The PDK used here is ASAP7 with modified .lib files: the timing, capacitance and power values were changed, while the .lef, .gds and wire RC files are unchanged. All results below are for the modified .lib, and differ from what the original PDK gives.

`src/rtl/spi_slave_port.sv`:
```
// SPI slave endpoint (CPOL=0, CPHA=1, MSB first), fully synchronous to clk.
// sclk/cs/mosi are oversampled through synchronizers; one full-duplex word per cs-low frame.
module spi_slave_port #(
   parameter int DATA_WIDTH  = 8,
   parameter int SYNC_STAGES = 2
) (
   input  logic                  clk,
   input  logic                  rst,
   input  logic [DATA_WIDTH-1:0] data_in,
   output logic [DATA_WIDTH-1:0] data_out,
   output logic                  valid,
   output logic                  aborted,
   output logic                  ready,
   input  logic                  mosi,
   output logic                  miso,
   input  logic                  sclk,
   input  logic                  cs
);
   localparam int CNT_W   = $clog2(DATA_WIDTH + 1);
   localparam int FLUSH_W = $clog2(SYNC_STAGES + 2);
   localparam logic [CNT_W-1:0]   LAST_BIT  = CNT_W'(DATA_WIDTH - 1);
   localparam logic [FLUSH_W-1:0] FLUSH_END = FLUSH_W'(SYNC_STAGES + 1);

   typedef enum logic [1:0] {IDLE = 2'd0, ACTIVE = 2'd1, WAIT_CS = 2'd2} state_t;

   state_t                  state_q, state_d;
   logic [SYNC_STAGES-1:0]  sclk_sync_q, cs_sync_q, mosi_sync_q;
   logic                    sclk_prev_q, cs_prev_q;
   logic [FLUSH_W-1:0]      flush_q, flush_d;
   logic [DATA_WIDTH-1:0]   tx_sh_q, tx_sh_d;
   logic [DATA_WIDTH-1:0]   rx_sh_q, rx_sh_d;
   logic [DATA_WIDTH-1:0]   data_out_q, data_out_d;
   logic [CNT_W-1:0]        bit_cnt_q, bit_cnt_d;
   logic                    valid_q, valid_d;
   logic                    aborted_q, aborted_d;
   logic                    ready_q, ready_d;
   logic                    miso_q, miso_d;
   logic                    s_sclk, s_cs, s_mosi;
   logic                    sclk_rise, sclk_fall, cs_rise, cs_fall;
   logic [DATA_WIDTH-1:0]   rx_next;

   assign s_sclk    = sclk_sync_q[SYNC_STAGES-1];
   assign s_cs      = cs_sync_q[SYNC_STAGES-1];
   assign s_mosi    = mosi_sync_q[SYNC_STAGES-1];
   assign sclk_rise = s_sclk & ~sclk_prev_q;
   assign sclk_fall = ~s_sclk & sclk_prev_q;
   assign cs_rise   = s_cs & ~cs_prev_q;
   assign cs_fall   = ~s_cs & cs_prev_q;
   assign rx_next   = {rx_sh_q[DATA_WIDTH-2:0], s_mosi};

   // Next-state and datapath decisions for the frame FSM
   always_comb begin
      state_d    = state_q;
      tx_sh_d    = tx_sh_q;
      rx_sh_d    = rx_sh_q;
      data_out_d = data_out_q;
      bit_cnt_d  = bit_cnt_q;
      miso_d     = miso_q;
      valid_d    = 1'b0;
      aborted_d  = 1'b0;
      // The synchronizers refill after reset; edges seen while they flush are not real.
      if (flush_q == FLUSH_END) begin
         flush_d = flush_q;
      end else begin
         flush_d = flush_q + FLUSH_W'(1);
      end
      case (state_q)
         IDLE: begin
            miso_d = 1'b0;
            if (flush_q != FLUSH_END) begin
               state_d = IDLE;
            end else if (cs_fall) begin
               tx_sh_d   = data_in;
               rx_sh_d   = '0;
               bit_cnt_d = '0;
               state_d   = ACTIVE;
            end else if (!s_cs) begin
               state_d = WAIT_CS;
            end else begin
               state_d = IDLE;
            end
         end
         ACTIVE: begin
            // A completing fall takes priority over a cs rise in the same cycle.
            if (sclk_fall && (bit_cnt_q == LAST_BIT)) begin
               rx_sh_d    = rx_next;
               bit_cnt_d  = bit_cnt_q + CNT_W'(1);
               data_out_d = rx_next;
               valid_d    = 1'b1;
               state_d    = WAIT_CS;
            end else if (cs_rise) begin
               aborted_d = 1'b1;
               miso_d    = 1'b0;
               state_d   = IDLE;
            end else if (sclk_rise) begin
               miso_d  = tx_sh_q[DATA_WIDTH-1];
               tx_sh_d = {tx_sh_q[DATA_WIDTH-2:0], 1'b0};
            end else if (sclk_fall) begin
               rx_sh_d   = rx_next;
               bit_cnt_d = bit_cnt_q + CNT_W'(1);
            end else begin
               state_d = ACTIVE;
            end
         end
         WAIT_CS: begin
            if (cs_rise) begin
               miso_d  = 1'b0;
               state_d = IDLE;
            end else begin
               state_d = WAIT_CS;
            end
         end
         default: begin
            miso_d  = 1'b0;
            state_d = IDLE;
         end
      endcase
      ready_d = (state_d == IDLE);
   end

   // State, synchronizer and output registers
   always_ff @(posedge clk) begin
      if (rst) begin
         sclk_sync_q <= '0;
         cs_sync_q   <= '1;
         mosi_sync_q <= '0;
         sclk_prev_q <= 1'b0;
         cs_prev_q   <= 1'b1;
         flush_q     <= '0;
         state_q     <= IDLE;
         tx_sh_q     <= '0;
         rx_sh_q     <= '0;
         data_out_q  <= '0;
         bit_cnt_q   <= '0;
         valid_q     <= 1'b0;
         aborted_q   <= 1'b0;
         ready_q     <= 1'b1;
         miso_q      <= 1'b0;
      end else begin
         sclk_sync_q <= {sclk_sync_q[SYNC_STAGES-2:0], sclk};
         cs_sync_q   <= {cs_sync_q[SYNC_STAGES-2:0], cs};
         mosi_sync_q <= {mosi_sync_q[SYNC_STAGES-2:0], mosi};
         sclk_prev_q <= s_sclk;
         cs_prev_q   <= s_cs;
         flush_q     <= flush_d;
         state_q     <= state_d;
         tx_sh_q     <= tx_sh_d;
         rx_sh_q     <= rx_sh_d;
         data_out_q  <= data_out_d;
         bit_cnt_q   <= bit_cnt_d;
         valid_q     <= valid_d;
         aborted_q   <= aborted_d;
         ready_q     <= ready_d;
         miso_q      <= miso_d;
      end
   end

   assign data_out = data_out_q;
   assign valid    = valid_q;
   assign aborted  = aborted_q;
   assign ready    = ready_q;
   assign miso     = miso_q;

endmodule

```
`config.mk`:
```
export PLATFORM = asap7
export DESIGN_NAME = spi_slave_port
export DESIGN_NICKNAME = d
export VERILOG_FILES = /design/src/rtl/spi_slave_port.sv
export SDC_FILE = /design/constraint.sdc
export NUM_CORES = 1
export LEC_CHECK = 0
export BUFFER_PORTS_ARGS = -buffer_cell BUFx4_ASAP7_75t_R
export CORE_UTILIZATION = 45
export CORNER = WC
export CTS_CLUSTER_SIZE = 20
export DETAILED_ROUTE_END_ITERATION = 8
export PLACE_DENSITY = 0.74
export SLEW_MARGIN = 20
export SYNTH_ARGS = -nofsm -noshare
export SYNTH_HDL_FRONTEND = slang
export SYNTH_SLANG_ARGS = --single-unit
export TNS_END_PERCENT = 20
export WC_NLDM_LIB_FILES = /design/modified/asap7sc7p5t_AO_RVT_SS_nldm_211120.lib /design/modified/asap7sc7p5t_INVBUF_RVT_SS_nldm_220122.lib /design/modified/asap7sc7p5t_OA_RVT_SS_nldm_211120.lib /design/modified/asap7sc7p5t_SIMPLE_RVT_SS_nldm_211120.lib /design/modified/asap7sc7p5t_SEQ_RVT_SS_nldm_220123.lib
```
`constraint.sdc`:
```
# times in ps, capacitances in fF
create_clock -name clk -period 821 [get_ports clk]
set_input_delay 164.2 -clock clk [delete_from_list [all_inputs] [get_ports clk]]
set_output_delay 164.2 -clock clk [all_outputs]
set_load 5 [all_outputs]
```
`asap7_excerpts/config.mk`:
```
# From asap7/config.mk (excerpt)
# A value set with ?= is a default, which the design's own settings replace.
export DONT_USE_CELLS          = *x1p*_ASAP7* *xp*_ASAP7*
export DONT_USE_CELLS          += SDF* ICG*
export PLACE_DENSITY ?= 0.60
export MIN_ROUTING_LAYER       ?= M2
export MIN_CLK_ROUTING_LAYER   ?= M4
export MAX_ROUTING_LAYER       ?= M7
```
`asap7_excerpts/tech.lef`:
```
# From asap7/lef/asap7_tech_1x_201209.lef (excerpt)
LAYER M2
  TYPE ROUTING ;
  DIRECTION HORIZONTAL ;
  WIDTH 0.018 ;
  PITCH 0.045 0.036 ;
END M2
LAYER M3
  TYPE ROUTING ;
  DIRECTION VERTICAL ;
  PITCH 0.036 ;
  WIDTH 0.018 ;
END M3
LAYER M4
  TYPE ROUTING ;
  DIRECTION HORIZONTAL ;
  PITCH 0.048 ;
  WIDTH 0.024 ;
END M4
LAYER M5
  TYPE ROUTING ;
  DIRECTION VERTICAL ;
  PITCH 0.048 ;
  WIDTH 0.024 ;
END M5
LAYER M6
  TYPE ROUTING ;
  DIRECTION HORIZONTAL ;
  PITCH 0.064 ;
  WIDTH 0.032 ;
END M6
LAYER M7
  TYPE ROUTING ;
  DIRECTION VERTICAL ;
  PITCH 0.064 ;
  WIDTH 0.032 ;
  TYPE ROUTING ;
  DIRECTION VERTICAL ;
END M7
# From asap7/lef/asap7sc7p5t_28_R_1x_220121a.lef (excerpt)
SITE asap7sc7p5t
  CLASS CORE ;
  SIZE 0.054 BY 0.270 ;
END asap7sc7p5t
```
`asap7_excerpts/setRC.tcl`:
```
# From asap7/setRC.tcl (excerpt)
# kohm/um and fF/um, for estimates until the routed wires are extracted.
set_layer_rc -layer M2 -resistance 4.62311E-02 -capacitance 1.84542E-01
set_layer_rc -layer M3 -resistance 3.63251E-02 -capacitance 1.53955E-01
set_layer_rc -layer M4 -resistance 2.03083E-02 -capacitance 1.89434E-01
set_layer_rc -layer M5 -resistance 1.93005E-02 -capacitance 1.71593E-01
set_layer_rc -layer M6 -resistance 1.18619E-02 -capacitance 1.76146E-01
set_layer_rc -layer M7 -resistance 1.25311E-02 -capacitance 1.47030E-01
set_wire_rc -signal -resistance 3.23151E-02 -capacitance 1.73323E-01
set_wire_rc -clock -resistance 5.13971E-02 -capacitance 1.44549E-01
```
`asap7_excerpts/modified/cells.lib`:
```
/* modified .lib: these are not the original PDK's values */
/* An excerpt, not the whole library; the values are the modified ones that the flow read. It holds,
   for a selection of cell families, the type with the most instances after synthesis of run 1. It
   also covers part of the worst setup path after synthesis of run 1. Some of that path's arcs have
   their delay table, with only the index points near the path's slews and loads. Further tables are
   examples, with their first few index points only. All files have the units and conditions of the
   first. Everything else is left out. */
/* /design/modified/asap7sc7p5t_AO_RVT_SS_nldm_211120.lib (modified) */
library (asap7sc7p5t_AO_RVT_SS_nldm_211120) {
  delay_model : table_lookup;
  capacitive_load_unit (1,ff);
  leakage_power_unit : "1pW";
  time_unit : "1ps";
  voltage_unit : "1V";
  input_threshold_pct_fall : 50;
  input_threshold_pct_rise : 50;
  nom_voltage : 0.63;
  output_threshold_pct_fall : 50;
  output_threshold_pct_rise : 50;
  slew_lower_threshold_pct_fall : 10;
  slew_lower_threshold_pct_rise : 10;
  slew_upper_threshold_pct_fall : 90;
  slew_upper_threshold_pct_rise : 90;
  lu_table_template (delay_template_7x7_x1) {
    variable_1 : input_net_transition;
    variable_2 : total_output_net_capacitance;
  }
  cell (AO211x2_ASAP7_75t_R) {
    area : 0.23328;
    pin (Y) {
      direction : output;
      function : "(A1 * A2) + (B) + (C)";
      max_capacitance : 92.16;
      timing () {
        related_pin : "A2";
        timing_sense : positive_unate;
        timing_type : combinational;
        cell_rise (delay_template_7x7_x1) {
          index_1 ("20, 40");
          index_2 ("1.44, 2.88");
          values ( \
            "33.1284, 38.0289", \
            "37.2326, 42.1519" \
          );
        }
      }
    }
    pin (A1) {
      direction : input;
      capacitance : 1.18096;
      rise_capacitance : 1.16827;
      fall_capacitance : 1.18096;
    }
    pin (A2) {
      direction : input;
      capacitance : 1.11157;
      rise_capacitance : 1.10526;
      fall_capacitance : 1.11157;
    }
    pin (B) {
      direction : input;
      capacitance : 1.0752;
      rise_capacitance : 1.06332;
      fall_capacitance : 1.0752;
    }
    pin (C) {
      direction : input;
      capacitance : 1.13082;
      rise_capacitance : 1.13082;
      fall_capacitance : 1.12793;
    }
  }
  cell (AO21x1_ASAP7_75t_R) {
    area : 0.08748;
    leakage_power () {
      value : 829.696;
    }
    pin (Y) {
      direction : output;
      function : "(A1 * A2) + (B)";
      max_capacitance : 46.08;
    }
    pin (A1) {
      direction : input;
      capacitance : 0.720308;
      rise_capacitance : 0.720308;
      fall_capacitance : 0.709884;
    }
    pin (A2) {
      direction : input;
      capacitance : 0.739553;
      rise_capacitance : 0.73922;
      fall_capacitance : 0.739553;
    }
    pin (B) {
      direction : input;
      capacitance : 0.740797;
      rise_capacitance : 0.735477;
      fall_capacitance : 0.740797;
    }
  }
}
/* /design/modified/asap7sc7p5t_INVBUF_RVT_SS_nldm_220122.lib (modified) */
library (asap7sc7p5t_INVBUF_RVT_SS_nldm_211120) {
  lu_table_template (delay_template_7x7_x1) {
    variable_1 : input_net_transition;
    variable_2 : total_output_net_capacitance;
  }
  power_lut_template (power_template_7x7_x1) {
    variable_1 : input_transition_time;
    variable_2 : total_output_net_capacitance;
  }
  cell (BUFx2_ASAP7_75t_R) {
    area : 0.0729;
    leakage_power () {
      value : 924.091;
    }
    pin (Y) {
      direction : output;
      function : "A";
      max_capacitance : 92.16;
    }
    pin (A) {
      direction : input;
      capacitance : 0.58754;
      rise_capacitance : 0.58754;
      fall_capacitance : 0.587395;
    }
  }
  cell (BUFx3_ASAP7_75t_R) {
    area : 0.08748;
    pin (Y) {
      direction : output;
      function : "A";
      max_capacitance : 92.16;
      timing () {
        related_pin : "A";
        timing_sense : positive_unate;
        timing_type : combinational;
        cell_rise (delay_template_7x7_x1) {
          index_1 ("10, 20");
          index_2 ("2.88, 5.76, 11.52");
          values ( \
            "23.0721, 28.7706, 39.5257", \
            "26.2455, 31.9361, 42.6874" \
          );
        }
      }
    }
    pin (A) {
      direction : input;
      capacitance : 0.68174;
      rise_capacitance : 0.681681;
      fall_capacitance : 0.68174;
    }
  }
  cell (INVx1_ASAP7_75t_R) {
    area : 0.04374;
    leakage_power () {
      value : 509.154;
    }
    pin (Y) {
      direction : output;
      function : "!A";
      max_capacitance : 46.08;
      timing () {
        related_pin : "A";
        timing_sense : negative_unate;
        timing_type : combinational;
        cell_rise (delay_template_7x7_x1) {
          index_1 ("5, 10");
          index_2 ("0.72, 1.44, 2.88");
          values ( \
            "7.65074, 11.2599, 18.3866", \
            "9.01323, 12.6473, 19.7821" \
          );
        }
      }
      internal_power () {
        related_pin : "A";
        rise_power (power_template_7x7_x1) {
          index_1 ("5, 10");
          index_2 ("0.72, 1.44, 2.88");
          values ( \
            "0.0939608, 0.0954113, 0.0964425", \
            "0.0912748, 0.0933424, 0.0945578" \
          );
        }
      }
    }
    pin (A) {
      direction : input;
      capacitance : 0.879724;
      rise_capacitance : 0.879724;
      fall_capacitance : 0.87873;
    }
  }
}
/* /design/modified/asap7sc7p5t_OA_RVT_SS_nldm_211120.lib (modified) */
library (asap7sc7p5t_OA_RVT_SS_nldm_211120) {
  lu_table_template (delay_template_7x7_x1) {
    variable_1 : input_net_transition;
    variable_2 : total_output_net_capacitance;
  }
  power_lut_template (power_template_7x7_x1) {
    variable_1 : input_transition_time;
    variable_2 : total_output_net_capacitance;
  }
  cell (OA211x2_ASAP7_75t_R) {
    area : 0.11664;
    leakage_power () {
      value : 1391.73;
    }
    pin (Y) {
      direction : output;
      function : "(A1 * B * C) + (A2 * B * C)";
      max_capacitance : 92.16;
      internal_power () {
        related_pin : "C";
        when : "(!A1 * A2 * B)";
        rise_power (power_template_7x7_x1) {
          index_1 ("5, 10, 20");
          index_2 ("1.44, 2.88, 5.76");
          values ( \
            "0.188907, 0.193858, 0.200896", \
            "0.188019, 0.192984, 0.200088", \
            "0.186455, 0.191814, 0.198819" \
          );
        }
      }
    }
    pin (A1) {
      direction : input;
      capacitance : 0.570173;
      rise_capacitance : 0.567068;
      fall_capacitance : 0.570173;
    }
    pin (A2) {
      direction : input;
      capacitance : 0.606568;
      rise_capacitance : 0.606568;
      fall_capacitance : 0.606001;
    }
    pin (B) {
      direction : input;
      capacitance : 0.459827;
      rise_capacitance : 0.459827;
      fall_capacitance : 0.453518;
    }
    pin (C) {
      direction : input;
      capacitance : 0.472697;
      rise_capacitance : 0.472697;
      fall_capacitance : 0.464019;
    }
  }
  cell (OA21x2_ASAP7_75t_R) {
    area : 0.10206;
    pin (Y) {
      direction : output;
      function : "(A1 * B) + (A2 * B)";
      max_capacitance : 92.16;
      timing () {
        related_pin : "A1";
        timing_sense : positive_unate;
        timing_type : combinational;
        cell_rise (delay_template_7x7_x1) {
          index_1 ("10, 20");
          index_2 ("1.44, 2.88");
          values ( \
            "23.479, 27.7786", \
            "26.0337, 30.3128" \
          );
        }
      }
    }
    pin (A1) {
      direction : input;
      capacitance : 0.646386;
      rise_capacitance : 0.640497;
      fall_capacitance : 0.646386;
    }
    pin (A2) {
      direction : input;
      capacitance : 0.684084;
      rise_capacitance : 0.684084;
      fall_capacitance : 0.683103;
    }
    pin (B) {
      direction : input;
      capacitance : 0.669826;
      rise_capacitance : 0.669826;
      fall_capacitance : 0.662189;
    }
  }
}
/* /design/modified/asap7sc7p5t_SIMPLE_RVT_SS_nldm_211120.lib (modified) */
library (asap7sc7p5t_SIMPLE_RVT_SS_nldm_211120) {
  lu_table_template (delay_template_7x7_x1) {
    variable_1 : input_net_transition;
    variable_2 : total_output_net_capacitance;
  }
  cell (AND3x1_ASAP7_75t_R) {
    area : 0.08748;
    leakage_power () {
      value : 633.276;
    }
    pin (Y) {
      direction : output;
      function : "(A * B * C)";
      max_capacitance : 46.08;
      timing () {
        related_pin : "C";
        timing_sense : positive_unate;
        timing_type : combinational;
        cell_rise (delay_template_7x7_x1) {
          index_1 ("10, 20, 40");
          index_2 ("0.72, 1.44, 2.88");
          values ( \
            "30.0731, 35.0859, 43.7957", \
            "31.8396, 36.8292, 45.5353", \
            "35.0487, 40.0577, 48.746" \
          );
        }
      }
    }
    pin (A) {
      direction : input;
      capacitance : 0.598048;
      rise_capacitance : 0.59628;
      fall_capacitance : 0.598048;
    }
    pin (B) {
      direction : input;
      capacitance : 0.557135;
      rise_capacitance : 0.557135;
      fall_capacitance : 0.547163;
    }
    pin (C) {
      direction : input;
      capacitance : 0.556274;
      rise_capacitance : 0.556274;
      fall_capacitance : 0.544374;
    }
  }
  cell (NAND2x1_ASAP7_75t_R) {
    area : 0.08748;
    leakage_power () {
      value : 479.353;
    }
    pin (Y) {
      direction : output;
      function : "(!A) + (!B)";
      max_capacitance : 46.08;
    }
    pin (A) {
      direction : input;
      capacitance : 1.07288;
      rise_capacitance : 1.07288;
      fall_capacitance : 1.03521;
    }
    pin (B) {
      direction : input;
      capacitance : 1.07236;
      rise_capacitance : 1.07225;
      fall_capacitance : 1.07236;
    }
  }
  cell (NAND2x2_ASAP7_75t_R) {
    area : 0.1458;
    pin (Y) {
      direction : output;
      function : "(!A) + (!B)";
      max_capacitance : 92.16;
      timing () {
        related_pin : "B";
        timing_sense : negative_unate;
        timing_type : combinational;
        cell_rise (delay_template_7x7_x1) {
          index_1 ("20, 40, 80");
          index_2 ("1.44, 2.88, 5.76");
          values ( \
            "16.467, 20.9213, 29.849", \
            "21.64, 27.5071, 36.7209", \
            "28.8577, 36.7366, 49.1471" \
          );
        }
      }
    }
    pin (A) {
      direction : input;
      capacitance : 2.07782;
      rise_capacitance : 2.07782;
      fall_capacitance : 2.00718;
    }
    pin (B) {
      direction : input;
      capacitance : 2.2167;
      rise_capacitance : 2.2167;
      fall_capacitance : 2.21402;
    }
  }
  cell (NOR2x1_ASAP7_75t_R) {
    area : 0.08748;
    leakage_power () {
      value : 554.537;
    }
    pin (Y) {
      direction : output;
      function : "(!A * !B)";
      max_capacitance : 46.08;
    }
    pin (A) {
      direction : input;
      capacitance : 1.3915;
      rise_capacitance : 1.35138;
      fall_capacitance : 1.3915;
    }
    pin (B) {
      direction : input;
      capacitance : 1.41437;
      rise_capacitance : 1.41437;
      fall_capacitance : 1.41182;
    }
  }
  cell (NOR3x2_ASAP7_75t_R) {
    area : 0.2916;
    pin (Y) {
      direction : output;
      function : "(!A * !B * !C)";
      max_capacitance : 92.16;
      timing () {
        related_pin : "C";
        timing_sense : negative_unate;
        timing_type : combinational;
        cell_fall (delay_template_7x7_x1) {
          index_1 ("80, 160");
          index_2 ("2.88, 5.76");
          values ( \
            "43.624, 52.6568", \
            "61.248, 73.5402" \
          );
        }
      }
    }
    pin (A) {
      direction : input;
      capacitance : 3.70509;
      rise_capacitance : 3.70509;
      fall_capacitance : 3.69358;
    }
    pin (B) {
      direction : input;
      capacitance : 3.60645;
      rise_capacitance : 3.50909;
      fall_capacitance : 3.60645;
    }
    pin (C) {
      direction : input;
      capacitance : 3.31551;
      rise_capacitance : 3.18869;
      fall_capacitance : 3.31551;
    }
  }
  cell (OR4x1_ASAP7_75t_R) {
    area : 0.10206;
    leakage_power () {
      value : 516.475;
    }
    pin (Y) {
      direction : output;
      function : "(A) + (B) + (C) + (D)";
      max_capacitance : 46.08;
      timing () {
        related_pin : "A";
        timing_sense : positive_unate;
        timing_type : combinational;
        cell_rise (delay_template_7x7_x1) {
          index_1 ("5, 10, 20");
          index_2 ("0.72, 1.44");
          values ( \
            "11.5999, 14.5363", \
            "12.7276, 15.6645", \
            "14.8552, 17.7982" \
          );
        }
      }
    }
    pin (A) {
      direction : input;
      capacitance : 0.797743;
      rise_capacitance : 0.797743;
      fall_capacitance : 0.793685;
    }
    pin (B) {
      direction : input;
      capacitance : 0.734227;
      rise_capacitance : 0.725013;
      fall_capacitance : 0.734227;
    }
    pin (C) {
      direction : input;
      capacitance : 0.728428;
      rise_capacitance : 0.717044;
      fall_capacitance : 0.728428;
    }
    pin (D) {
      direction : input;
      capacitance : 0.755922;
      rise_capacitance : 0.742019;
      fall_capacitance : 0.755922;
    }
  }
}
/* /design/modified/asap7sc7p5t_SEQ_RVT_SS_nldm_220123.lib (modified) */
library (asap7sc7p5t_SEQ_RVT_SS_nldm_220123) {
  lu_table_template (delay_template_7x7) {
    variable_1 : input_net_transition;
    variable_2 : total_output_net_capacitance;
  }
  power_lut_template (passive_power_template_7x1) {
    variable_1 : input_transition_time;
  }
  cell (DFFHQNx1_ASAP7_75t_R) {
    area : 0.2916;
    leakage_power () {
      value : 1605.6;
    }
    pin (QN) {
      direction : output;
      function : "IQN";
      max_capacitance : 46.08;
      timing () {
        related_pin : "CLK";
        timing_sense : non_unate;
        timing_type : rising_edge;
        cell_rise (delay_template_7x7) {
          index_1 ("5, 10");
          index_2 ("2.88, 5.76, 11.52, 23.04");
          values ( \
            "95.2801, 117.869, 158.528, 237.645", \
            "97.2143, 119.799, 160.461, 239.578" \
          );
        }
      }
    }
    pin (CLK) {
      direction : input;
      capacitance : 0.589562;
      rise_capacitance : 0.589468;
      fall_capacitance : 0.589562;
      internal_power () {
        when : "(!D * !QN)";
        fall_power (passive_power_template_7x1) {
          index_1 ("5, 10");
          values ( \
            "0.352016, 0.350375" \
          );
        }
      }
    }
    pin (D) {
      direction : input;
      capacitance : 0.692638;
      rise_capacitance : 0.692638;
      fall_capacitance : 0.684627;
    }
    ff (IQN,IQNN) {
      clocked_on : "CLK";
      next_state : "!D";
    }
  }
}
```
# results with the modified .lib
# Word-level counts from Yosys, hierarchy flattened
# Cells that the tools add are included.
dict set report word_totals {
  regBits 43
  inputBits 13
  out_inout_bits 12
}
dict set report op_classes {
  n_addsub 2
  eq_ne 15
  muxes 36
  bitwise_logic 9
  n_reduce_logical 10
}
# operator n
set op_table {}
lappend op_table {{two-way mux 7 bit} 6}
lappend op_table {{two-way mux 8 bit} 5}
lappend op_table {{two-way mux 4 bit} 6}
lappend op_table {{two-way mux 2 bit} 8}
lappend op_table {{case mux 8 bit (2 select lines)} 1}
lappend op_table {{!= test 2 bit, second input constant} 7}
lappend op_table {{case mux 7 bit (2 select lines)} 1}
lappend op_table {{!= test 3 bit, second input constant} 4}
lappend op_table {{AND reduction 6 bit} 2}
lappend op_table {{case mux 4 bit (2 select lines)} 1}
lappend op_table {{two-way mux 1 bit} 6}
lappend op_table {{case mux 2 bit (3 select lines)} 1}
lappend op_table {{inverter 1 bit} 5}
lappend op_table {{adder 4 x 1 -> 4 bit, second input constant} 1}
lappend op_table {{AND 1 bit} 4}
lappend op_table {{equality test 2 bit, second input constant} 2}
lappend op_table {{equality test 4 x 3 -> 1 bit, second input constant} 1}
lappend op_table {{zero test 2 bit} 2}
lappend op_table {{AND reduction 3 bit} 1}
lappend op_table {{OR reduction 3 bit} 1}
lappend op_table {{adder 2 x 1 -> 2 bit, second input constant} 1}
lappend op_table {{equality test 2 x 1 -> 1 bit, second input constant} 1}
lappend op_table {{case mux 1 bit (2 select lines)} 1}
lappend op_table {{AND reduction 2 bit} 1}
lappend op_table {{3 further kinds} 3}

# Logic depth before layout (Yosys ltp)
# Gate-level depths: netlist of run 1.
dict set report logic_depth {
  depth_word 8
  ltp_mapped 6
  depth_no_buf 5
}

# Worst setup path before layout of run 1
# Ideal clock, no wire load.
dict set report synth_path {
  kind {register to register}
  from {register bit_cnt_q[2]}
  to {register rx_sh_q[1]}
  arrival_time_ps 326.9
  required_time_ps 791.4
  path_slack_ps 464.5
  stages_incl_launch_ff 7
  path_buffers 1
  path_cell_list {DFFHQNx1 NOR3x2 NAND2x2 AO211x2 BUFx3 AND3x1 OA21x2}
}
dict set report synth_via {
  elab_chain_len 4
  elab_cells_between_ends 8
  cone_classes {4 x eq/ne; 2 x mux; 2 x reduce/logical}
}
# item line
set synth_rtl {}
lappend synth_rtl {{from (decl)} 33} ;# logic [CNT_W-1:0] bit_cnt_q, bit_cnt_d;
lappend synth_rtl {{from (signal assigned)} 150} ;# bit_cnt_q <= bit_cnt_d;
lappend synth_rtl {{equality test 4 x 3 -> 1 bit (*)} 85} ;# if (sclk_fall && (bit_cnt_q == LAST_BIT)) begin
lappend synth_rtl {{logical AND 1 bit (*)} 85}
lappend synth_rtl {{!= test 3 bit (no source line) or two-way mux 7 bit (tied branches)} n/a}
lappend synth_rtl {{AND reduction 6 bit (no source line) or case mux 7 bit (2 select lines) (tied branches)} n/a}
lappend synth_rtl {{to (signal assigned)} 148} ;# rx_sh_q <= rx_sh_d;
lappend synth_rtl {{to (decl)} 31} ;# logic [DATA_WIDTH-1:0] rx_sh_q, rx_sh_d;
# Every way passes the cells marked *; elsewhere a longest branch is shown, timed or not.
# A chain may end at the register's enable or synchronous reset.

# Final worst setup path of run 1
dict set report layout_path {
  from {register state_q[1]}
  to {register bit_cnt_q[1]}
}
dict set report layout_via {
  elab_chain_len 3
  elab_cells_between_ends 10
  cone_classes {6 x eq/ne; 1 x mux; 3 x reduce/logical}
}
# item line
set layout_rtl {}
lappend layout_rtl {{from (decl)} 26} ;# state_t state_q, state_d;
lappend layout_rtl {{from (signal assigned)} 146} ;# state_q <= state_d;
lappend layout_rtl {{equality test 2 x 1 -> 1 bit or zero test 2 bit (tied branches)} 67} ;# case (state_q)
lappend layout_rtl {{!= test 3 bit (no source line), or another cell as far along} n/a}
lappend layout_rtl {{AND reduction 6 bit (no source line)} n/a}
# Parallel ways exist; a longest one is shown, timed or not.

# The excerpt's cells in the synthesized netlist of run 1
# lib_cell n total_area_um2
set synth_cell_usage {}
lappend synth_cell_usage {DFFHQNx1 43 12.539}
lappend synth_cell_usage {INVx1 30 1.312}
lappend synth_cell_usage {OA211x2 24 2.799}
lappend synth_cell_usage {OA21x2 14 1.429}
lappend synth_cell_usage {AND3x1 13 1.137}
lappend synth_cell_usage {NAND2x1 12 1.050}
lappend synth_cell_usage {AO21x1 10 0.875}
lappend synth_cell_usage {NOR2x1 9 0.787}
lappend synth_cell_usage {BUFx2 7 0.510}
lappend synth_cell_usage {BUFx3 3 0.262}
lappend synth_cell_usage {NAND2x2 2 0.292}
lappend synth_cell_usage {OR4x1 2 0.204}
lappend synth_cell_usage {NOR3x2 1 0.292}
lappend synth_cell_usage {AO211x2 1 0.233}
lappend synth_cell_usage {{types not in the excerpt (16)} 36 4.505}
lappend synth_cell_usage {total 207 28.227}

# Slew, load and delay along the worst setup path after synthesis of run 1
# Ideal clock, no wire load.
dict set report synth_launch {
  kind {register to register}
  launch_clk_at_ps 0.0
}
# lib_cell pins edges input_transition_ps fanout output_load_fF arc_delay_ps t_out_ps
set synth_arcs {}
lappend synth_arcs {DFFHQNx1 {CLK -> QN} {rise -> rise} 0.0 4 6.11 118.4 118.4}
lappend synth_arcs {NOR3x2 {C -> Y} {rise -> fall} 109.1 4 4.73 56.6 175.0}
lappend synth_arcs {NAND2x2 {B -> Y} {fall -> rise} 56.6 2 2.27 28.5 203.5}
lappend synth_arcs {AO211x2 {A2 -> Y} {rise -> rise} 38.4 2 1.20 36.1 239.6}
lappend synth_arcs {BUFx3 {A -> Y} {rise -> rise} 15.6 10 6.25 31.5 271.1}
lappend synth_arcs {AND3x1 {C -> Y} {rise -> rise} 30.3 1 0.64 32.9 304.0}
lappend synth_arcs {OA21x2 {A1 -> Y} {rise -> rise} 16.4 1 0.69 22.9 326.9}
dict set report synth_capture {
  arrival_time_ps 326.9
  required_time_ps 791.4
  path_slack_ps 464.5
}

# results with the modified .lib
==> flow_results.org, run 1 <==
** Floorplan
- Effective utilization at floorplan :: 45.7%
- Die width :: 9.92 um
- The die covers approximately 100 um2.
- The die is 9.92 um tall.
- Core Region :: 61.7 um2
- # rows :: 29
- Io pins :: 25

** CTS
- The H-tree was split into 2 levels.
- Deepest clock path buffer count :: 2
- The tree built by TritonCTS fans out to 43 sinks.
- Post-CTS resize count :: 0
- Count of hold buffers inserted by post-cts repair :: 0
- Clock-pin slew was measured on the worst setup and hold paths at 59 ps.
- For the worst-skew pair, the clock arrives at the later sink with an insertion delay of 74 ps.
- Clock tree synthesis inserted a total of 5 buffers.
- Once the clock tree was built, the setup fixing pass inserted 0 buffers.
- TritonCTS clock tree :: built
- CTS placed an instance of BUFx2 at the clock tree root.

** Global route
- Global-route wire length before repair :: between 700 and 800 um
- Global routing finished with a remaining overflow of 0.
- Number of global-route vias before repair :: 1,734
- Entering global routing, the biggest net connects 29 pins.
- GR Util All Layers :: 5.59%

** Critical path
- Critical path, cell by cell :: NAND2x1 > BUFx2 > AO211x2 > AO32x1 > AO32x1
- The most critical setup path has its endpoint at bit_cnt_q[1].
- On the worst path, the slowest cell contributes a delay of 129 ps.
- Data arrival, critical path :: 461 ps
- In this run the worst setup path begins at state_q[1].
- Worst path slowest cell :: DFFHQNx1
- Max Fanout on Critical Path :: 23
- Library cell appearing most often on the critical path :: AO32x1
- Data on the critical path is required at its endpoint by 871 ps.
- In this run the critical register-to-register path is captured at bit_cnt_q[1].
- The number of cells on the worst reg-to-reg path is 5.
- CP Launch Type :: register
- Classification of the worst setup path :: reg -> reg
- Worst R2R Start :: state_q[1]
- Nature of the critical path endpoint :: register
- In this run the register-to-register setup slack is ~410 ps.

** Route
- Via count :: 1,776
- After detailed routing, the M4 layer carries approximately 37 um of wire.
- After the first detailed-routing iteration, the DRC count stood at ~40.
- Wirelength per Cell :: between 1 and 1.5 um
- M3 WL :: 195 um
- Antenna-violating nets left :: 0
- In this run the top signal layer used is M5.
- Wire length on M2 :: approximately 170 um
- The routed design has 419 um of wire.
- After detailed routing, the number of remaining DRC violations is 0.
- Drt first pass iters :: 3
- Using the TritonRoute via totals, the vias-per-cell ratio works out to about 6.2.

** Placement
- Input and output buffers added on the ports amount to 24.
- At the end of routability-driven placement, the weighted congestion stood at 0.503.
- After detailed placement, the total cell area comes to approximately 31 um2.
- HPWL reported at the end of detailed placement :: 294 um

** Power
- Part of the total power dissipated in sequential elements :: a little under three fifths
- The worst-case IR drop observed on VDD is 0.000800 V.
- The clock network accounts for between 30% and 40% of the total power.
- Cell internal pwr :: between 40 and 50 uW
- Reported net switching power :: 21.4 uW
- Combinational cells account for under 10% of the total power.
- Total chip power :: 70.5 uW
- Power per standard cell area :: around 2200 nW/um2
- For this design the static power due to leakage is 0.225 uW.
- Of the total power, the share spent switching nets is 30.4%.

** Job
- Count of maximum capacitance violations :: 0

** Synth
- Synth Instances :: about 210
- Largest cells by area after synthesis :: DFFHQNx1 (44%), OA211x2 (9.9%), OA21x2 (5.1%)
- Most common flop cell mapped by yosys :: DFFHQNx1
- The synthesized design contains 43 register bits.
- Dominant combinational cell family by area after synthesis :: compound AO/OA/AOI/OAI gates
- The most common cell in the synthesized netlist is DFFHQNx1.
- Post-Synthesis Cell Area :: 28.2 um2
- Library cell occupying the most area in the post-synthesis netlist :: DFFHQNx1
- By count the netlist is led by DFFHQNx1 (43), INVx1 (30), OA211x2 (24), OA21x2 (14), AND3x1 (13).
- For this run, the number of Yosys warnings is 1.
- A synthesized cell averages approximately 0.14 um2.
- The share of synthesized area in the top cell type comes to between 40 and 50%.
- The number of nets in the synthesized netlist is 220.
- In this run, distinct cell masters in the synthesized netlist total 30.
- Area fraction in and, or, nand and nor cells after synthesis :: 19.6%
- Counting flops with an async set or reset pin after synthesis yields a share of 0%.
- After Yosys synthesis, XOR and XNOR cells account for 0% of the synthesized area.
- Sequential-to-total area share from yosys stat :: between 40% and 50%
- Adder and majority gate portion of the synthesized area :: 0%
- Summing the areas of all compound-gate instances in the mapped netlist gives a little over a quarter of the synthesized area.

** STA
- Between clock sinks in the finished design, the worst skew comes to 9.24 ps.
- Final number of max-transition violations :: 0
- Setup repair after global routing left no endpoint under its margin.
- Slew Limit Headroom :: 51.8%
- Tmin final :: 411 ps
- The number of endpoints with negative hold slack in the final report was 0.
- For the pin with the worst max-slew slack, the measured transition is 154 ps.
- Summed negative setup slack over all endpoints :: 0 ps
- In the finished design, the share of the clock period the worst path needs comes to 50.1%.
- For this run, the top clock speed supported by timing is about 2400 MHz.
- Setup violations remaining at the end of the flow were counted as 0.

** Finish
- The number of antenna diodes in the final layout is 0.
- P&R area growth vs syn :: 13.1%
- Of the cells placed in the final design, the portion with a size suffix greater than 1 is between 40% and 50%.
- Sequential cell area :: 12.5 um2
- Summing all multi-input logic gate instances after layout gives roughly 13 um2.
- FILL cells :: between 300 and 400
- After routing the design area is 31.9 um2.
- For this run, the post-layout net count is 240.
- Utilization after layout :: 51.7%

** Worst hold path
- In this run the worst hold path is classified as reg -> reg.

** Outcome
- Outcome :: completed
## power by group through the flow
| stage | clock network [uW] | logic (uW) | registers (uW) |
|---|---|---|---|
| 6_report | 26.3 | 5.17 | 39.1 |
| 5_1_grt | 28.2 | 5.44 | 39.2 |
| 4_1_cts | 26.7 | 5.23 | 39.1 |
| 3_5_place_dp | 0 | 5.22 | 40.7 |
| 3_3_place_gp | 0 | 5.18 | 40.7 |
| 2_1_floorplan | 0 | 3.82 | 40.6 |
## how the worst min path moves through the flow
stage	from	to	slack [ps]	depth (start not counted)
4_1_cts	cs_sync_q[0]	cs_sync_q[1]	73	1
5_1_grt	cs_sync_q[0]	cs_sync_q[1]	74	1
2_1_floorplan	cs_sync_q[0]	cs_sync_q[1]	73	1
6_report	cs_sync_q[0]	cs_sync_q[1]	73	1
3_3_place_gp	cs_sync_q[0]	cs_sync_q[1]	74	1
3_5_place_dp	cs_sync_q[0]	cs_sync_q[1]	75	1
## stage by stage
step	instances	hold slack, ps	worst slack, ps
after floorplan	207	72.7	465
after global placement	278	73.8	411
after detailed placement	278	74.6	407
after CTS	285	73.4	407
after global routing	285	73.8	394
final	285	73.0	410
## layout make-up
cell class | count | share of cell area (%)
clock buffer | 6 | 1.51
clock inverter | 1 | 0.183
inverter | 33 | 4.71
multi-input combinational | 119 | 41.1
sequential | 43 | 39.3
tap | 58 | 5.30
timing repair buffer | 25 | 7.90
## placed cells by master (no fill, tap or decap), types with 3 or more instances in the layout
cell type and instances:
AND2x2 7, AND3x1 13, AO21x1 10, AO32x1 3
AOI211x1 8, BUFx2 6, BUFx4 24, DFFHQNx1 43
INVx1 30, INVx2 3, NAND2x1 12, NOR2x1 9
OA211x2 24, OA21x2 14
## sequential cells by signal, summed over array words and instances, names as in the netlist
register	cells
cs_sync_q	2
sclk_sync_q	2
sclk_prev_q	1
bit_cnt_q	4
state_q	2
valid	1
cs_prev_q	1
data_out	8
miso	1
aborted	1
rx_sh_q	7
flush_q	2
ready	1
mosi_sync_q	2
tx_sh_q	8
## kinds of logic (layout without fill, tap and decap cells)
family / Yosys count / after routing
compound gates: 64 / 64
buf+inv: 45 / 65
flops: 43 / 43
simple gates: 55 / 55
## worst max-delay path, delay by kind of cell (launching register included)
kind / cells / cell delay (ps)
AOI/OAI and AO/OA: 3 / 142
and+or+nand+nor: 1 / 34
DFF: 1 / 129
buffers and inverters: 1 / 84
## routing by layer
layer  global-route usage (%)  up-vias
M5                       1.81        0
M2                       12.2      942
M1                          -      750
M7                          0        -
M6                          0        0
M3                       10.8       68
M4                       2.48       16
No activity file was read; power rests on OpenSTA's default activity.
==> inputs of run 2 (changes only) <==
--- a/config.mk
+++ b/config.mk
@@ -5,12 +5,13 @@
 export SDC_FILE = /design/constraint.sdc
 export NUM_CORES = 1
 export LEC_CHECK = 0
+export ABC_AREA = 1
 export BUFFER_PORTS_ARGS = -buffer_cell BUFx4_ASAP7_75t_R
 export CORE_UTILIZATION = 45
 export CORNER = WC
 export CTS_CLUSTER_SIZE = 20
 export DETAILED_ROUTE_END_ITERATION = 8
-export PLACE_DENSITY = 0.74
+export PLACE_DENSITY = 0.73
 export SLEW_MARGIN = 20
 export SYNTH_ARGS = -nofsm -noshare
 export SYNTH_HDL_FRONTEND = slang
==> constraint.sdc (replaced) <==
# times in ps, capacitances in fF
create_clock -name clk -period 430 [get_ports clk]
set_input_delay 86 -clock clk [delete_from_list [all_inputs] [get_ports clk]]
set_output_delay 86 -clock clk [all_outputs]
set_load 5 [all_outputs]
# results with the modified .lib
==> flow_results.org, run 2 <==
** Critical path
- Classification of the worst setup path :: reg -> reg
- Max Fanout on Critical Path :: 10
- The worst setup path is launched from a register.
- The slowest stage of the critical path is the DFFHQNx1 cell.
- At the worst endpoint, the required time is 482 ps.
- Traced cell by cell, the critical path runs through INVx2 > NAND2x1 > OR2x2 > AOI21x1 > OAI21x1 > AOI21x1.
- The worst setup path is captured at a register.
- The most numerous cell type found on the critical path is AOI21x1.
- Max stage delay on crit path :: 124 ps
- Data arrival, critical path :: 413 ps

** Global route
- The via count of the first global-routing pass was 1,827.
- GR Util All Layers :: 5.91%
- Maximum number of pins on one net before global-route repair :: 29
- The first global-routing pass estimated about 800 um of wire.
- For this run the aggregate overflow at the end of global routing stands at 0.

** Route
- After detailed routing, the wire length on M2 is 188 um.
- In this run the remaining antenna-violating nets after routing total 0.
- After the first detailed-routing iteration, the DRC count stood at 31.
- M3 WL :: 208 um
- Detailed routing placed a total of ~37 um of wire on M4.
- Via count normalized by instance count :: 5.90
- Drt first pass iters :: 3
- In this run the top signal layer used is M5.
- After detailed routing, the number of remaining DRC violations is 0.
- Via count :: approximately 1,900
- After detailed routing, the average wire length per cell comes to 1.37 um.
- Detailed-route wire length :: 448 um

** STA
- Setup slack closes at 69.3 ps.
- Tmin final :: 361 ps
- Slew Limit Headroom :: roughly 50%
- The worst path uses 83.9% of the clock period.
- Setup violations, final :: 0
- Unrepaired setup endpoints after global routing :: no
- Timing would allow up to 2770 MHz.
- Transition at the pin with the smallest max-transition slack :: roughly 160 ps
- The number of endpoints with negative hold slack in the final report came to 0.
- The number of pins exceeding their max-slew limit in the final report was 0.
- In the final timing run, aggregate negative setup slack is 0 ps.
- Post-Route Skew :: 8.31 ps

** CTS
- Worst-skew pair later-pin latency :: 76 ps
- CTS placed an instance of BUFx2 at the clock tree root.
- Clock buffers created by TritonCTS :: 5
- Number of buffers inserted to repair setup after CTS :: 0
- Clock-pin slew was measured on the worst setup and hold paths at 65 ps.
- CTS saw 43 sinks.
- TritonCTS built the clock tree.
- Deepest clock path buffer count :: 2
- The number of hold buffers added after CTS was 0.
- Total number of H-tree levels :: 2
- The number of gates resized after CTS was 0.

** Synth
- DFFHQNx1 takes more of the synthesized area than any other cell.
- Area fraction in and, or, nand and nor cells after synthesis :: around a quarter
- Synthesis handed over a netlist of 244 instances.
- Share of synthesized registers carrying an async set or reset :: 0%
- By count the netlist is led by DFFHQNx1 (43), OAI21x1 (32), AOI21x1 (29), INVx1 (29), OR3x1 (22).
- After Yosys synthesis, XOR and XNOR cells account for 0% of the synthesized area.
- Flops & latches, synth :: 43
- Dominant cell by count in the synthesized netlist :: DFFHQNx1
- Dominant combinational cell family by area after synthesis :: compound AO/OA/AOI/OAI gates
- Post-synth net total :: 257
- Number of warnings printed during yosys synthesis :: 1
- Each instance of the synthesized netlist takes up on average 0.126 um2.
- Sequential-to-total area share from yosys stat :: 40.9%
- Most common flop cell mapped by yosys :: DFFHQNx1
- Compound-cell area share of the yosys netlist :: 25.8%
- Adder and majority gate portion of the synthesized area :: 0%
- Top-area cell type share of the netlist area :: 40.9%
- In the post-synthesis netlist, the biggest area contributors are DFFHQNx1 (41%), OAI21x1 (12%), AOI21x1 (11%).
- Post-Synthesis Cell Area :: ~31 um2
- The netlist uses 19 different library cells.

** Floorplan
- Row generation in the floorplan step produced 30 rows.
- The die covers 105 um2.
- The region available for standard cell placement spans 66.5 um2.
- Effective utilization at floorplan :: 46.1%
- Io pins :: 25
- Die width :: 10.3 um
- Chip height :: 10.3 um

** Power
- Logic gate share of total power :: 9.0%
- Switching share of power :: roughly 33%
- Cell internal pwr :: about 93 uW
- Registers are responsible for 53.3% of the overall power.
- In this run the static leakage power is around 0.24 uW.
- For this design the ratio of total power to cell area is around 4000 nW/um2.
- Of the total power, the clock network draws 37.8%.
- Reported net switching power :: about 46 uW
- Peak supply drop :: 0.00105 V

** Placement
- Once detailed placement completed, the half-perimeter wirelength came to approximately 320 um.
- DP Worst Slack :: 84.8 ps
- Number of buffer cells added on primary ports :: 24
- GPL Wtd Cong :: 0.520

** Outcome
- The run finished with clean final reports.

** Finish
- Inserted Diodes :: 0
- From synthesis to final layout, the design area changed by 12.6%.
- Fraction of final layout cells with drive strength greater than 1 :: a little over a quarter
- Net count, final :: 278
- Utilization after layout :: 52.0%
- Commonest non-fill, non-tap cells in the layout :: DFFHQNx1 (43), OAI21x1 (32), INVx1 (29), AOI21x1 (29), BUFx4 (24)
- Most common cell after layout, fill and taps aside :: DFFHQNx1

** Worst hold path
- In this run the worst hold path is classified as in -> reg.

** Job
- Count of maximum capacitance violations :: 0
-- run 2: cell count changes after synthesis, sizes merged, moves of 8 or more --
cell / delta
OAI21: +32
AND3: -12
OR3: +20
OA21: -10
AOI21: +27
OR2: +15
AOI211: -8
OA211: -23
-- run 2: critical path, delay by kind of cell, from the launching register on --
family | cells | cell delay (ps)
buf+inv | 1 | 28
simple gates | 2 | 59
flops | 1 | 124
compound gates | 3 | 121
-- run 2: logic make-up after synthesis --
kind of cell / Yosys count
flip-flops: 43
AO/OA/AOI/OAI: 69
buffers and inverters: 46
AND/OR/NAND/NOR: 86
-- run 2: power groups by stage --
stage	Clock, uW	Sequential, uW	Combinational [uW]
2_1_floorplan	0	77.4	9.35
3_3_place_gp	0	77.5	12.6
3_5_place_dp	0	77.6	12.6
4_1_cts	54.0	74.5	12.6
5_1_grt	56.2	74.6	13.1
6_report	52.8	74.5	12.5
-- run 2: final timing paths --
kind | start | end | slack [ps] | depth (start not counted)
min | cs | cs_sync_q[0] | 25 | 2
max reg2reg | bit_cnt_q[2] | rx_sh_q[0] | 69 | 6
min reg2reg | cs_sync_q[0] | cs_sync_q[1] | 72 | 1
max | bit_cnt_q[2] | rx_sh_q[0] | 69 | 6
-- run 2: per-stage QoR --
| step | instance area (um2) | hold slack [ps] | instances | power (uW) |
|---|---|---|---|---|
| floorplan | 30.7 | 72.7 | 244 | 86.8 |
| global placement | 34.0 | 72.9 | 318 | 90.1 |
| detailed placement | 34.0 | 74.0 | 318 | 90.2 |
| CTS | 34.6 | 22.0 | 326 | 141 |
| global route | 34.6 | 16.5 | 326 | 144 |
| finish | 34.6 | 24.8 | 326 | 140 |
-- run 2: cell type report --
class / count / area [um2]
fillers: 356 / 31.9
multi-input cells: 155 / 15.5
inverters: 31 / 1.39
well taps: 60 / 1.75
repair buffers: 29 / 2.84
flip-flops and latches: 43 / 12.5
clock inverters: 2 / 0.146
clock buffers: 6 / 0.437
-- run 2: metal layers --
| metal | vias up | GRT usage [%] |
|---|---|---|
| M1 | 824 | - |
| M2 | 1010 | 13.5 |
| M3 | 72 | 11.1 |
| M4 | 16 | 2.27 |
| M5 | 0 | 2.03 |
| M6 | 0 | 0 |
| M7 | - | 0 |
==> inputs of run 3 (changes only) <==
--- a/config.mk
+++ b/config.mk
@@ -11,7 +11,7 @@
 export CORNER = WC
 export CTS_CLUSTER_SIZE = 20
 export DETAILED_ROUTE_END_ITERATION = 8
-export PLACE_DENSITY = 0.73
+export PLACE_DENSITY = 0.76
 export SLEW_MARGIN = 20
 export SYNTH_ARGS = -nofsm -noshare
 export SYNTH_HDL_FRONTEND = slang
==> constraint.sdc (replaced) <==
# times in ps, capacitances in fF
create_clock -name clk -period 290 [get_ports clk]
set_input_delay 58 -clock clk [delete_from_list [all_inputs] [get_ports clk]]
set_output_delay 58 -clock clk [all_outputs]
set_load 5 [all_outputs]
# results with the modified .lib
==> flow_results.org, run 3 (synthesis results as in run 2) <==
** Floorplan
- # rows :: 30
- Effective utilization at floorplan :: about 46%
- Core Region :: 66.5 um2
- Pin placement for this block handled 25 I/O pins.
- Die width :: 10.3 um
- The die is approximately 10 um tall.
- Area enclosed by the die boundary :: 105 um2

** Global route
- Entering global routing, the biggest net connects 28 pins.
- GR Util All Layers :: 6.41%
- For this run the aggregate overflow at the end of global routing stands at 0.
- The first global-routing pass estimated 852 um of wire.
- The via count of the first global-routing pass came to 2,057.

** Critical path
- Worst R2R End :: tx_sh_q[3]
- Critical path, cell by cell :: INVx1 > AND2x2 > AND3x1 > BUFx6f > OAI21x1 > AOI21x1
- Max Fanout on Critical Path :: 15
- Data arrival, critical path :: 355 ps
- In this run the critical register-to-register path is launched from state_q[0].
- Max stage delay on crit path :: between 100 and 150 ps
- Data required, critical path :: 342 ps
- The critical path is of the reg -> reg type.
- CP Launch Type :: register
- R2r worst-path depth :: 6
- Across all register-to-register paths, the minimum setup slack is -13 ps.
- Among all stages on the critical path, the largest delay is contributed by DFFHQNx1.
- Nature of the critical path endpoint :: register

** Power
- In this run the power density over the cells is 5430 nW/um2.
- Peak supply drop :: 0.00209 V
- In this run the static leakage power is 0.302 uW.
- Total chip power :: between 200 and 250 uW

** Worst hold path
- Counting instances, the worst hold path has a depth of 4.
- The worst hold path begins at data_in[0].
- For hold timing, the worst endpoint is tx_sh_q[0].
- Type of the most critical hold path :: in -> reg

** Job
- Count of maximum capacitance violations :: 0

** STA
- Final number of max-transition violations :: 0
- Post-Route Skew :: between 8 and 9 ps
- Share of the clock period used by the worst path after layout :: 105%
- Unrepaired setup endpoints after global routing :: yes
- Achievable frequency :: 3300 MHz
- Slew Limit Headroom :: 60.9%
- Worst path setup slack after routing :: -13.2 ps
- Transition at the pin with the smallest max-transition slack :: 125 ps
- On the final layout, the worst hold slack is between 15 and 20 ps.
- Tmin final :: 303 ps
- Setup violations remaining at the end of the flow were counted as 24.
- Count of final hold-check violations :: 0

** Route
- The count of nets left with antenna violations once routing finished came out at 0.
- In the routed design, unresolved DRC markers number 0.
- M3 WL :: 246 um
- Number of design-rule violations left by the first detailed-router iteration :: 35
- The detailed router used layers up to and including M5.
- Via count :: 2,069
- Before antenna repair, the detailed router went through 3 iterations.
- Wirelength per Cell :: 1.36 um
- Sum of M4 wire segment lengths after detailed routing :: 38 um
- Detailed-route wire length :: around 490 um
- Wire length on M2 :: 194 um
- After detailed routing, the number of vias per cell comes to 5.70.

** Outcome
- Outcome :: finished with violations
- Violations in the final reports :: negative setup slack

** Placement
- GPL Wtd Cong :: 0.521
- The HPWL after detailed placement is about 360 um.
- During placement, the flow inserted port buffers numbering 24.
- Post-detailed-placement cell area :: 36.6 um2

** CTS
- CTS sink count :: 43
- Clock-pin slew was measured on the worst setup and hold paths at between 60 and 70 ps.
- For the worst-skew pair, the clock arrives at the later sink with an insertion delay of 76 ps.
- The clock passes through at most 2 buffers.
- TritonCTS clock tree :: built
- Buffers inserted during clock tree synthesis total 5.
- In this run the clock root is driven by a BUFx2.
- The H-tree was split into 2 levels.

** Finish
- Cell area after layout :: 38.8 um2
- Net count, final :: ~320
- The number of antenna diodes in the final layout is 0.
- Commonest non-fill, non-tap cells in the layout :: DFFHQNx1 (43), BUFx2 (33), OAI21x1 (32)
- Leaving out fill and tap cells, the most frequent cell in the layout is DFFHQNx1.
- P&R area growth vs syn :: 26.4%
- Fraction of final layout cells with drive strength greater than 1 :: roughly 38%
==> run 3: layer usage <==
metal / GRT usage (%) / vias up
M3: 13.1 / 70
M7: 0 / -
M2: 13.5 / 1088
M6: 0 / 0
M5: 2.24 / 0
M1: - / 898
M4: 2.35 / 13
==> run 3: worst max path at each step <==
stage	start	end	slack (ps)
after floorplan	bit_cnt_q[2]	bit_cnt_q[0]	-34
after global placement	cs_sync_q[1]	miso	-14
after detailed placement	cs_sync_q[1]	miso	-16
after CTS	state_q[0]	tx_sh_q[3]	-13
after global routing	state_q[0]	tx_sh_q[3]	-23
final	state_q[0]	tx_sh_q[3]	-13
==> run 3: timing repair <==
item	CTS	global route
resized for setup	19	14
hold endpoints to repair	3	0
hold buffers	3	0
cloned	2	0
pin swaps	5	6
setup endpoints to repair	40	39
setup buffers	3	2
==> run 3: area by class of cell <==
cell class,count,area (um2)
clock buffers,6,0.437
multi-input cells,155,15.7
inverters,31,1.41
clock inverters,2,0.146
well taps,60,1.75
flip-flops and latches,43,12.5
fillers,364,27.7
repair buffers,66,6.75
==> run 3: metrics by stage <==
stage | setup TNS [ps] | setup WS, ps | std cells | util (%)
final | -211 | -13.2 | 363 | 58.3
after global placement | -172 | -14.0 | 345 | 55.0
after detailed placement | -246 | -15.5 | 345 | 55.0
after global routing | -491 | -23.2 | 363 | 58.3
after CTS | -227 | -12.8 | 361 | 57.5
after floorplan | -641 | -33.8 | 244 | -
==> run 3: worst max-delay path: cells and delay by family (launching register included) <==
kind,cells,cell delay (ps)
AND/OR/NAND/NOR,2,69
flip-flops,1,112
AO/OA/AOI/OAI,2,33
buffers and inverters,2,61
==> run 3: power by group <==
part           total (uW)  switching (uW)  internal, uW  leakage [uW]
registers             110            1.30           109        0.0577
clock network        77.7            55.7          22.0       0.00430
logic                22.9            12.0          10.7         0.240
